## config.mk

```make
export PLATFORM = asap7
export DESIGN_NAME = fetch_unit
export DESIGN_NICKNAME = d
export VERILOG_FILES = /design/src/rtl/fetch_unit.sv
export SDC_FILE = /design/constraint.sdc
export NUM_CORES = 1
export LEC_CHECK = 0
export ABC_AREA = 0
export BUFFER_PORTS_ARGS = -buffer_cell BUFx2_ASAP7_75t_R
export CAP_MARGIN = 20
export CORE_UTILIZATION = 36
export CORNER = BC
export CTS_CLUSTER_SIZE = 16
export DETAILED_ROUTE_END_ITERATION = 6
export GPL_TIMING_DRIVEN = 0
export MAX_ROUTING_LAYER = M5
export SLEW_MARGIN = 25
export SYNTH_ARGS = -nofsm -noshare
export SYNTH_HDL_FRONTEND = slang
export SYNTH_SLANG_ARGS = --single-unit
export TNS_END_PERCENT = 100
```

## constraint.sdc

```tcl
# times in ps, capacitances in fF
create_clock -name clk -period 900 [get_ports clk]
set_clock_uncertainty 20 [all_clocks]
set_input_delay 90 -clock clk [delete_from_list [all_inputs] [get_ports clk]]
set_output_delay 90 -clock clk [all_outputs]
set_load 1 [all_outputs]
```

## src/rtl/fetch_unit.sv

```systemverilog
// Instruction fetch: owns the PC, issues one imem request at a time,
// holds the fetched word for the controller and steps the PC on retire.
module fetch_unit #(
  parameter int              XLEN     = 32,
  parameter logic [XLEN-1:0] RESET_PC = '0,
  parameter int              CNT_W    = 32
) (
  input  logic             clk,
  input  logic             reset,
  output logic             imem_req_valid,
  input  logic             imem_req_ready,
  output logic [XLEN-1:0]  imem_addr,
  input  logic             imem_rsp_valid,
  input  logic [31:0]      imem_rsp_data,
  output logic             instr_valid,
  input  logic             instr_ready,
  output logic [31:0]      Instr,
  output logic [6:0]       op,
  output logic [2:0]       funct3,
  output logic             funct7b5,
  output logic [XLEN-1:0]  PC,
  output logic [XLEN-1:0]  PCPlus4,
  input  logic [1:0]       PCSrc,
  input  logic [XLEN-1:0]  ImmExt,
  input  logic [XLEN-1:0]  ALUResult,
  output logic             misalign,
  output logic [CNT_W-1:0] instret
);

  typedef enum logic [2:0] {
    IDLE,
    REQ,
    WAIT,
    HOLD,
    ERR
  } state_t;

  state_t            state, state_n;
  logic [XLEN-1:0]   pc_q, pc_n;
  logic [XLEN-1:0]   pc_inc;
  logic [XLEN-1:0]   target;
  logic [31:0]       instr_q, instr_n;
  logic              mis_q, mis_n;
  logic [CNT_W-1:0]  cnt_q, cnt_n;

  assign pc_inc = pc_q + XLEN'(4);

  // jalr targets drop bit 0; the reserved encoding falls back to PC+4
  always_comb begin
    target = pc_inc;
    unique case (PCSrc)
      2'b00: target = pc_inc;
      2'b01: target = pc_q + ImmExt;
      2'b10: target = ALUResult & ~XLEN'(1);
      2'b11: target = pc_inc;
    endcase
  end

  always_comb begin
    state_n = state;
    pc_n    = pc_q;
    instr_n = instr_q;
    mis_n   = mis_q;
    cnt_n   = cnt_q;
    unique case (state)
      IDLE: state_n = REQ;
      REQ: begin
        if (imem_req_ready)
          state_n = WAIT;
      end
      WAIT: begin
        if (imem_rsp_valid) begin
          instr_n = imem_rsp_data;
          state_n = HOLD;
        end
      end
      HOLD: begin
        if (instr_ready) begin
          cnt_n = cnt_q + CNT_W'(1);
          if (target[1]) begin
            mis_n   = 1'b1;
            state_n = ERR;
          end else begin
            pc_n    = target;
            state_n = REQ;
          end
        end
      end
      ERR: mis_n = 1'b1;
      default: state_n = IDLE;
    endcase
  end

  always_ff @(posedge clk) begin
    if (reset) begin
      state   <= IDLE;
      pc_q    <= RESET_PC;
      instr_q <= '0;
      mis_q   <= 1'b0;
      cnt_q   <= '0;
    end else begin
      state   <= state_n;
      pc_q    <= pc_n;
      instr_q <= instr_n;
      mis_q   <= mis_n;
      cnt_q   <= cnt_n;
    end
  end

  assign imem_req_valid = (state == REQ);
  assign imem_addr      = pc_q;
  assign instr_valid    = (state == HOLD);
  assign Instr          = instr_q;
  assign op             = instr_q[6:0];
  assign funct3         = instr_q[14:12];
  assign funct7b5       = instr_q[30];
  assign PC             = pc_q;
  assign PCPlus4        = pc_inc;
  assign misalign       = mis_q;
  assign instret        = cnt_q;

endmodule

```

==> results.py, run 1 <==
metrics = {
    "run_status": {
        "outcome": "completed",
    },
    "global_routing": {
        "grt_pass1_vias": 9641,
        "gr-total-overflow": 0,
        "grt_pass1_wl_um": 5280,
        "grt_max_degree": 18,
        "grt_use_total_pct": 13.3,
    },
    "floorplanning": {
        "die_h_um": 20.3,
        "initial_utilization_pct": 36.6,
        "die_w_um": 20.3,
        "io_pins": 277,
        "fp-row-count": 67,
        "dieArea_um2": 413,
        "core_region_area_um2": 330,
    },
    "timing": {
        "fin_setup_tns_ps": 0,
        "hold_violations": 0,
        "rsz0062_at_grt": "false",
        "period_share_pct": 48.1,
        "slew_headroom_pct": 80.4,
        "tightest_slew_ps": 62.8,
        "fin_crit_ps": 433,
        "fmax_mhz": 2310,
        "setup_viol": 0,
        "slew_violations": 0,
    },
    "cts": {
        "cts_sinks": 99,
        "worstSkewPairLatency_ps": 53,
        "hold_buffers": 0,
        "numCtsBuffers": 9,
        "tritoncts": "done",
        "ctsResizeCount": 0,
        "clk_pin_slew_worst_paths_ps": 24,
        "clk_path_buf_depth": 2,
        "cts_max_level": 3,
        "cts_setup_buffers": 0,
        "root_buffer": "BUFx4",
    },
    "placed_design": {
        "place_area_um2": 145,
        "hpwl_um": 2860,
        "io_buffers": 271,
        "post-place-cells": 1435,
        "gp_congestion": 0.607,
    },
    "finish": {
        "multiInputGateArea_um2": 79.3,
        "seqCellArea_um2": 28.9,
        "layout-drive-gt1-share_pct": 53.8,
        "fin_area_um2": 147,
        "fin_nets": 1416,
        "syn_to_final_growth_pct": 21.7,
        "nFillCells": 1908,
        "final_cells": 1451,
        "diodes": 0,
    },
    "worst_setup_path": {
        "crit_slowest_cell": "DFFHQNx1",
        "critPathKind": "flop to primary output",
        "required_ps": 790,
        "worstPathArrival_ps": 323,
        "worst_path_largest_cell_delay_ps": 52,
        "crit_path_end_kind": "primary output",
        "reg2reg_to": "instret[31]",
        "cp_cell_sequence": "OR4x1, OR3x1, BUFx2, OR4x1, OR3x1, OR2x2, XNOR2x2, BUFx2",
        "worst_setup_path_start_kind": "flop",
        "r2r-start": "state[2]",
        "path_max_fanout": 9,
        "reg2regPathDepth": 10,
        "endpoint": "PCPlus4[27]",
        "cp-startpoint": "PC[3]",
        "worst-r2r-setup-slack_ps": 539,
    },
    "drt": {
        "drt_iter0_markers": 256,
        "drt-total-wl_um": 3600,
        "post_drt_wl_per_cell_um": 2.48,
        "vias_per_cell": 7.27,
        "route.detailed.drc": 0,
        "vias": 10600,
        "ant_nets": 0,
        "drtPass1Iterations": 4,
    },
    "synthesis": {
        "synth_area_leaders": "DFFHQNx1, XNOR2x2, OA211x2",
        "yosysTopAreaCellShare_pct": 23.9,
        "yosys_most_used_dff": "DFFHQNx1",
        "yosysMostFrequentCell": "INVx1",
        "synth_area_per_cell_um2": 0.118,
        "syn_inst": 1028,
        "synth_area_um2": 121,
        "synth.ff_latch_count": 99,
        "synthDistinctLibCells": 41,
        "ys_seq_area_share_pct": 23.9,
        "synthArstFlopShare_pct": 0,
        "ys_top_cells_by_count": "INVx1, DFFHQNx1, BUFx2, AND2x2, NAND2x1",
        "yosysWarnings": 1,
        "yosysTopAreaCell": "DFFHQNx1",
    },
    "pwr": {
        "p_seq_share_pct": 43.8,
        "combPwrFrac_pct": 24.6,
        "p_clk_share_pct": 31.6,
        "internal-power_mw": 0.279,
        "swShare_pct": 29.8,
        "p_per_area_nw_per_um2": 2700,
        "total_power_mw": 0.398,
        "cellLeakagePower_nw": 105,
        "p_switching_mw": 0.118,
        "max-vdd-ir-drop_uv": 1050,
    },
    "job": {
        "maxCapViolations": 0,
    },
    "min_path": {
        "hold_path.class": "flop to flop",
    },
}
worst min path at each step:
stage	startpoint	to	slack [ps]	cells past startpoint
final	misalign	misalign	19	1
after global routing	misalign	misalign	20	1
after CTS	misalign	misalign	18	1
after detailed placement	misalign	misalign	17	1
after global placement	misalign	misalign	16	1
after floorplan	misalign	misalign	15	1
critical path, delay by kind of cell, from the launching register on:
family                    cells  cell delay [ps]
xor gates and xnor gates      1               21
buffers and inverters         2               36
and+or+nand+nor               5              154
DFF                           1               52
registers in the layout, indices dropped and copies added, names as in the netlist:
register  flops
Instr        32
PC           31
instret      32
misalign      1
state         3
power groups by stage:
stage | sequential, mW | clock, mW | combinational [mW]
2_1_floorplan | 0.181 | 0 | 0.0672
3_3_place_gp | 0.181 | 0 | 0.0976
3_5_place_dp | 0.181 | 0 | 0.0977
4_1_cts | 0.174 | 0.127 | 0.0981
5_1_grt | 0.175 | 0.132 | 0.102
6_report | 0.174 | 0.126 | 0.0976
per-stage QoR:
stage,util (%),hold slack (ps),setup slack (ps)
after floorplan,-,15.3,515
after global placement,43.8,16.2,483
after detailed placement,43.8,17.3,481
after CTS,44.6,18.1,469
after global routing,44.6,20.1,459
final,44.6,18.9,467
placed cells by master, fill, tap and decap left out, types with 2 or more instances in the layout:
cell type    n
BUFx2      370
INVx1      123
DFFHQNx1    99
AND2x2      75
NAND2x1     74
OA211x2     72
XNOR2x2     68
AO21x1      58
AND3x1      49
OR2x2       38
OR3x1       38
OA21x2      32
AO221x1     30
OR4x1       21
OAI21x1     19
NOR2x1      14
AOI21x1     13
XOR2x2      11
AOI211x1    10
OR5x1        9
AO22x1       9
BUFx4        9
AO32x1       8
MAJx2        8
NAND3x1      7
OA31x2       7
AND4x1       6
AOI22x1      5
NOR3x1       4
AOI221x1     4
AO31x2       4
AO211x2      3
TIELOx1      3
OA222x2      2
AND5x1       2
BUFx24       2
layout make-up:
| cell class | instances | share of cell area [%] |
|---|---|---|
| Inverter | 123 | 3.66 |
| Tap cell | 134 | 2.65 |
| Tie cell | 3 | 0.0892 |
| Timing Repair Buffer | 271 | 13.4 |
| Multi-Input combinational cell | 705 | 53.8 |
| Clock inverter | 4 | 0.436 |
| Clock buffer | 12 | 1.27 |
| Buffer | 100 | 5.01 |
| Sequential cell | 99 | 19.6 |
per-layer routing:
layer,wire [µm],global-route usage [%],vias to the layer above
M1,-,-,4098
M2,1470,24.5,5651
M3,1640,19.8,638
M4,323,2.65,166
M5,159,2.87,0
M6,0,-,0
M7,0,-,-
logic make-up (layout without fill, tap and decap cells):
kind of cell | count (synthesis) | after routing | synth area share, %
and+or+nand+nor | 338 | 338 | 25.7
AOI/OAI and AO/OA | 278 | 278 | 28.2
buffers and inverters | 223 | 510 | 10.5
DFF | 99 | 99 | 23.9
xor gates and xnor gates | 80 | 80 | 10.6
adders and majority gates | 9 | 9 | 1.04
other | 1 | 3 | 0.0362
No activity file was read; power rests on OpenSTA's default activity.
==> run 2: changes to the inputs <==
--- a/config.mk
+++ b/config.mk
@@ -5,7 +5,7 @@
 export SDC_FILE = /design/constraint.sdc
 export NUM_CORES = 1
 export LEC_CHECK = 0
-export ABC_AREA = 0
+export ABC_AREA = 1
 export BUFFER_PORTS_ARGS = -buffer_cell BUFx2_ASAP7_75t_R
 export CAP_MARGIN = 20
 export CORE_UTILIZATION = 36
==> constraint.sdc (replaced) <==
# times in ps, capacitances in fF
create_clock -name clk -period 400 [get_ports clk]
set_clock_uncertainty 20 [all_clocks]
set_input_delay 40 -clock clk [delete_from_list [all_inputs] [get_ports clk]]
set_output_delay 40 -clock clk [all_outputs]
set_load 1 [all_outputs]
==> run 2 against run 1 <==
  * Sequential share of layout area decreased by 2.7 points
  * Flip-flop and latch count unchanged
  * Synthesized cell count increased by 21%
  * Worst setup slack got worse by 430 ps
  * Register-to-register slack got worse by 420 ps
  * Sequential power increased to 2.5 times the previous value
==> results.py, run 2 <==
metrics = {
    "worst_setup_path": {
        "worstPathArrival_ps": 302,
        "path_delay_family": "simple AND/OR/NAND/NOR gates",
        "reg2regPathDepth": 11,
        "worst_setup_path_start_kind": "flop",
        "worst-r2r-setup-slack_ps": 119,
        "reg2reg_to": "PC[31]",
        "required_ps": 340,
        "crit_buf_inv": 2,
        "crit_path_end_kind": "primary output",
        "r2r-start": "PC[2]",
        "cp_cell_sequence": "BUFx6f, NOR2x2, NAND2x2, NOR2x2, NAND3x2, NOR2x2, NAND2x2, NOR2x2, XOR2x2, BUFx2",
        "path_max_fanout": 9,
        "worst_path_largest_cell_delay_ps": 44,
        "critPathKind": "flop to primary output",
        "cpMostUsedCell": "NOR2x2",
        "crit_slowest_cell": "DFFHQNx1",
    },
    "job": {
        "maxCapViolations": 0,
    },
    "synthesis": {
        "yosysMostFrequentCell": "INVx1",
        "synthArstFlopShare_pct": 0,
        "synth_area_um2": 136,
        "yosys_most_used_dff": "DFFHQNx1",
        "yosysWarnings": 1,
        "ys_top_cells_by_count": "INVx1, NAND2x1, AOI21x1, NOR2x1, DFFHQNx1",
        "synth_comb_area_leader": "compound AO/OA/AOI/OAI gates",
        "synth_area_per_cell_um2": 0.109,
        "syn_inst": 1242,
        "synthAdderAreaFrac_pct": 0.247,
        "yosysTopAreaCell": "DFFHQNx1",
        "synth_area_leaders": "DFFHQNx1, AOI21x1, NAND2x1",
        "yosys.area_share.simple_pct": 27.0,
        "yosysTopAreaCellShare_pct": 21.2,
        "synth.ff_latch_count": 99,
        "synthDistinctLibCells": 35,
        "ys_seq_area_share_pct": 21.2,
        "synth_compound_area_share_pct": 31.4,
        "synthXorXnorAreaFrac_pct": 8.26,
    },
    "drt": {
        "vias": 11600,
        "drt_iter0_markers": 104,
        "ant_nets": 0,
        "drt-total-wl_um": 3770,
        "vias_per_cell": 6.52,
        "wl_m4_um": 299,
        "drt-m2-wl_um": 1530,
        "wl_m3_um": 1800,
        "route.detailed.drc": 0,
        "post_drt_wl_per_cell_um": 2.12,
        "drtPass1Iterations": 4,
    },
    "global_routing": {
        "grt_pass1_wl_um": 5730,
        "gr-total-overflow": 0,
        "grt_max_degree": 18,
        "grt_pass1_vias": 11100,
        "grt_use_total_pct": 12.9,
    },
    "floorplanning": {
        "fp-row-count": 71,
        "dieArea_um2": 459,
        "die_w_um": 21.4,
        "die_h_um": 21.4,
        "core_region_area_um2": 372,
        "io_pins": 277,
        "initial_utilization_pct": 36.6,
    },
    "timing": {
        "fmax_mhz": 2760,
        "slew_headroom_pct": 81.0,
        "hold_violations": 0,
        "slew_violations": 0,
        "fin_setup_tns_ps": 0,
        "fin_crit_ps": 362,
        "tightest_slew_ps": 60.8,
        "setup_viol": 0,
        "rsz0062_at_grt": "false",
        "period_share_pct": 90.6,
    },
    "min_path": {
        "hold_path.class": "input port to flop",
        "hold_depth": 5,
        "hp-start": "ALUResult[25]",
        "hold_path_end": "PC[25]",
    },
    "cts": {
        "cts_setup_buffers": 0,
        "numCtsBuffers": 9,
        "clk_path_buf_depth": 2,
        "clk_pin_slew_worst_paths_ps": 24,
        "ctsResizeCount": 0,
        "root_buffer": "BUFx4",
        "cts_max_level": 3,
        "cts_sinks": 99,
        "worstSkewPairLatency_ps": 55,
        "tritoncts": "done",
    },
    "pwr": {
        "internal-power_mw": 0.769,
        "p_clk_share_pct": 25.1,
        "p_per_area_nw_per_um2": 6890,
        "total_power_mw": 1.17,
        "p_seq_share_pct": 37.3,
        "cellLeakagePower_nw": 113,
        "p_switching_mw": 0.405,
        "max-vdd-ir-drop_uv": 2530,
        "combPwrFrac_pct": 37.7,
        "swShare_pct": 34.5,
    },
    "finish": {
        "layout_common_cells": "BUFx2, INVx1, NAND2x1, AOI21x1, NOR2x1",
        "layout-drive-gt1-share_pct": 41.9,
        "final_common_cell": "BUFx2",
        "diodes": 0,
        "syn_to_final_growth_pct": 25.3,
        "fin_nets": 1739,
    },
    "placed_design": {
        "gp_congestion": 0.628,
        "hpwl_um": 3160,
        "io_buffers": 271,
    },
    "run_status": {
        "outcome": "completed",
    },
}
## run 2: cell types whose count changed after synthesis, moves of 44 or more
cell and change:
XNOR2x2 -51, NOR2x1 +113, AOI21x1 +129, AND2x2 -44, NAND2x1 +76, OAI21x1 +65, INVx1 +70
## run 2: how the worst max path moves through the flow
stage,from,to,slack (ps),depth (start not counted)
2_1_floorplan,PC[0],PC[11],142,11
3_3_place_gp,PC[2],PCPlus4[31],99,10
3_5_place_dp,PC[2],PCPlus4[31],98,10
4_1_cts,PC[2],PCPlus4[31],34,10
5_1_grt,PC[2],PCPlus4[31],21,10
6_report,PC[2],PCPlus4[31],38,10
## run 2: cell families (layout without fill, tap and decap cells)
family,Yosys count,after routing
AO/OA/AOI/OAI,377,377
XOR/XNOR,70,70
adder cells (fa/ha/maj),2,2
buffers and inverters,297,692
flip-flops,99,99
other,1,3
AND/OR/NAND/NOR,396,396
## run 2: cell type report
cell class,instances,area (µm²)
fillers,2114,201
multi-input cells,845,91.0
flip-flops and latches,99,28.9
repair buffers,380,27.7
inverters,206,9.20
plain buffers,91,6.84
well taps,142,4.14
clock buffers,12,2.03
clock inverters,3,0.379
tie cells,3,0.131
## run 2: repair_timing
action,in CTS,in global routing
hold endpoints to repair,64,1
hold buffers,108,1
endpoints found under the setup margin,0,0
## run 2: layer usage
layer	up-vias	part of all wire [%]	track usage [%]
M5	0	3.7	2.79
M4	126	7.9	2.42
M7	-	0	-
M6	0	0	-
M3	555	48	20.3
M1	4737	-	-
M2	6203	40	22.5
## run 2: power by group through the flow
stage	combinational, mW	clock [mW]	sequential, mW
after detailed placement	0.419	0	0.453
after global placement	0.418	0	0.453
after CTS	0.444	0.298	0.437
after floorplan	0.308	0	0.451
final	0.442	0.294	0.438
after global routing	0.465	0.310	0.439
## run 2: per-stage QoR
step	instances	worst slack [ps]	cell area, µm²	hold slack, ps	utilization, %
after floorplan	1244	142	136	18.0	-
after global placement	1657	98.6	160	19.0	43.0
after detailed placement	1657	97.5	160	19.5	43.0
after CTS	1780	34.3	170	0.672	45.8
after global routing	1781	21.1	170	0.219	45.8
final	1781	37.6	170	3.83	45.8
## run 2: tightest hold or removal path: cells and delay by family
kind | cells | cell delay (ps)
AO/OA/AOI/OAI | 3 | 28
buffers and inverters | 2 | 23
==> run 3: changes to the inputs <==
--- a/config.mk
+++ b/config.mk
@@ -8,12 +8,15 @@
 export ABC_AREA = 1
 export BUFFER_PORTS_ARGS = -buffer_cell BUFx2_ASAP7_75t_R
 export CAP_MARGIN = 20
+export CELL_PAD_IN_SITES_DETAIL_PLACEMENT = 0
+export CELL_PAD_IN_SITES_GLOBAL_PLACEMENT = 1
 export CORE_UTILIZATION = 36
 export CORNER = BC
 export CTS_CLUSTER_SIZE = 16
 export DETAILED_ROUTE_END_ITERATION = 6
 export GPL_TIMING_DRIVEN = 0
 export MAX_ROUTING_LAYER = M5
+export PLACE_DENSITY_LB_ADDON = 0.1
 export SLEW_MARGIN = 25
 export SYNTH_ARGS = -nofsm -noshare
 export SYNTH_HDL_FRONTEND = slang
==> run 3 against run 2 <==
  * Global-route usage is 0.20 points higher
  * Sequential power hardly changed
  * Critical path depth stayed put
  * Routed wire length is 2.0% higher
  * First-iteration DRC count is 30% higher
  * Non-clock buffer count is 1 higher
  * Hold slack worse by 1.1 ps
  * Total power is 3.6% higher
  * Utilization is 0.25 points higher
==> results.py, run 3 (synthesized netlist as in run 2, its figures left out) <==
metrics = {
    "run_status": {
        "outcome": "completed",
    },
    "drt": {
        "drtPass1Iterations": 4,
        "vias_per_cell": 6.46,
        "drt_iter0_markers": 135,
        "ant_nets": 0,
        "vias": 11500,
        "drt-total-wl_um": 3850,
        "route.detailed.drc": 0,
        "post_drt_wl_per_cell_um": 2.16,
    },
    "global_routing": {
        "busiest_layer": "M2",
        "grt_use_m2_pct": 22.8,
        "grt_max_degree": 19,
        "grt_pass1_vias": 11100,
        "grt_use_total_pct": 13.1,
        "gr-usage-m4_pct": 2.42,
        "grt_pass1_wl_um": 5800,
        "grt_util_m3_pct": 20.4,
        "gr-total-overflow": 0,
    },
    "worst_setup_path": {
        "critPathKind": "flop to primary output",
        "worstPathArrival_ps": 304,
        "worst_setup_path_start_kind": "flop",
        "cpMostUsedCell": "NOR2x2",
        "path_delay_family": "simple AND/OR/NAND/NOR gates",
        "worstSetupPathDepth": 10,
        "crit_path_end_kind": "primary output",
        "cp_cell_sequence": "BUFx6f, NOR2x2, NAND2x2, NOR2x2, NAND3x2, NOR2x2, NAND2x2, NOR2x2, XOR2x2, BUFx2",
        "crit_buf_inv": 2,
        "crit_slowest_cell": "DFFHQNx1",
        "reg2regPathDepth": 12,
        "path_max_fanout": 9,
        "worst_path_largest_cell_delay_ps": 44,
        "required_ps": 340,
    },
    "cts": {
        "clk_pin_slew_worst_paths_ps": 25,
        "cts_max_level": 3,
        "ctsResizeCount": 0,
        "clk_path_buf_depth": 2,
        "cts_sinks": 99,
        "root_buffer": "BUFx4",
        "tritoncts": "done",
        "worstSkewPairLatency_ps": 54,
        "numCtsBuffers": 9,
    },
    "placed_design": {
        "io_buffers": 271,
        "pre_cts_slack_ps": 95.6,
        "gp_congestion": 0.624,
        "hpwl_um": 3180,
    },
    "finish": {
        "syn_to_final_growth_pct": 26.0,
        "layout_common_cells": "BUFx2, INVx1, NAND2x1, AOI21x1, NOR2x1",
        "layout-drive-gt1-share_pct": 41.9,
        "final_common_cell": "BUFx2",
        "final_util_pct": 46.1,
        "diodes": 0,
        "fin_nets": 1740,
    },
    "pwr": {
        "combPwrFrac_pct": 36.3,
        "max-vdd-ir-drop_uv": 2550,
        "p_clk_share_pct": 27.7,
        "total_power_mw": 1.22,
        "p_seq_share_pct": 36.0,
        "p_per_area_nw_per_um2": 7100,
        "internal-power_mw": 0.804,
        "p_switching_mw": 0.413,
        "swShare_pct": 33.9,
        "cellLeakagePower_nw": 113,
    },
    "timing": {
        "fin_crit_ps": 364,
        "slew_headroom_pct": 80.4,
        "fmax_mhz": 2740,
        "tightest_slew_ps": 62.6,
        "fin_ws_ps": 35.6,
        "fin_setup_tns_ps": 0,
        "hold_violations": 0,
        "period_share_pct": 91.1,
        "setup_viol": 0,
        "rsz0062_at_grt": "false",
        "timing.hold.ws_ps": 2.73,
        "slew_violations": 0,
    },
    "job": {
        "maxCapViolations": 0,
    },
    "floorplanning": {
        "initial_utilization_pct": 36.6,
        "dieArea_um2": 459,
        "die_h_um": 21.4,
        "io_pins": 277,
        "core_region_area_um2": 372,
        "fp-row-count": 71,
        "die_w_um": 21.4,
    },
    "min_path": {
        "hold_depth": 5,
        "hold_path.class": "input port to flop",
    },
}
[run 3: cell types whose count changed in the layout (fill, tap and decap cells not counted), sizes merged]
cell     change
CKINVDC      +2
INV          -2
BUF          +2
[run 3: layout make-up]
class	count	area [µm²]
clock inverter	3	0.816
multi-input combinational	845	91.0
tap	142	4.14
tie	3	0.131
fill	2247	200
clock buffer	13	2.46
buffer	91	6.84
sequential	99	28.9
timing repair buffer	381	27.8
inverter	206	9.20
[run 3: what timing repair did]
action                                 4_1_cts  5_1_grt
hold buffers                               110        0
setup buffers                                0        0
endpoints found under the hold margin       64        0
[run 3: routing by layer]
layer / vias to the layer above / share of wire [%] / wire length (µm)
M7: - / 0 / 0
M4: 155 / 6.5 / 251
M3: 488 / 47 / 1820
M2: 6136 / 41 / 1590
M6: 0 / 0 / 0
M5: 0 / 4.7 / 181
M1: 4740 / - / -
[run 3: final timing paths]
| path | start | end | slack [ps] |
|---|---|---|---|
| setup / recovery | PC[2] | PCPlus4[31] | 36 |
| hold / removal | ALUResult[18] | PC[18] | 3 |
| setup reg to reg | PC[2] | PC[31] | 105 |
| hold reg to reg | instret[24] | instret[24] | 20 |
[run 3: worst min-delay path: cells and delay by family]
kind | cells | cell delay, ps
buf+inv | 2 | 23
compound gates | 3 | 28
[run 3: power groups by stage]
stage	registers, mW	clock network (mW)	logic, mW
final	0.438	0.337	0.442
after CTS	0.438	0.342	0.445
after global placement	0.453	0	0.419
after global routing	0.439	0.355	0.465
after floorplan	0.451	0	0.308
after detailed placement	0.453	0	0.419
[run 3: per-stage QoR]
stage          cell area (µm²)  std cells
3_5_place_dp               160       1657
6_report                   171       1783
2_1_floorplan              136       1244
5_1_grt                    171       1783
4_1_cts                    171       1783
3_3_place_gp               160       1657
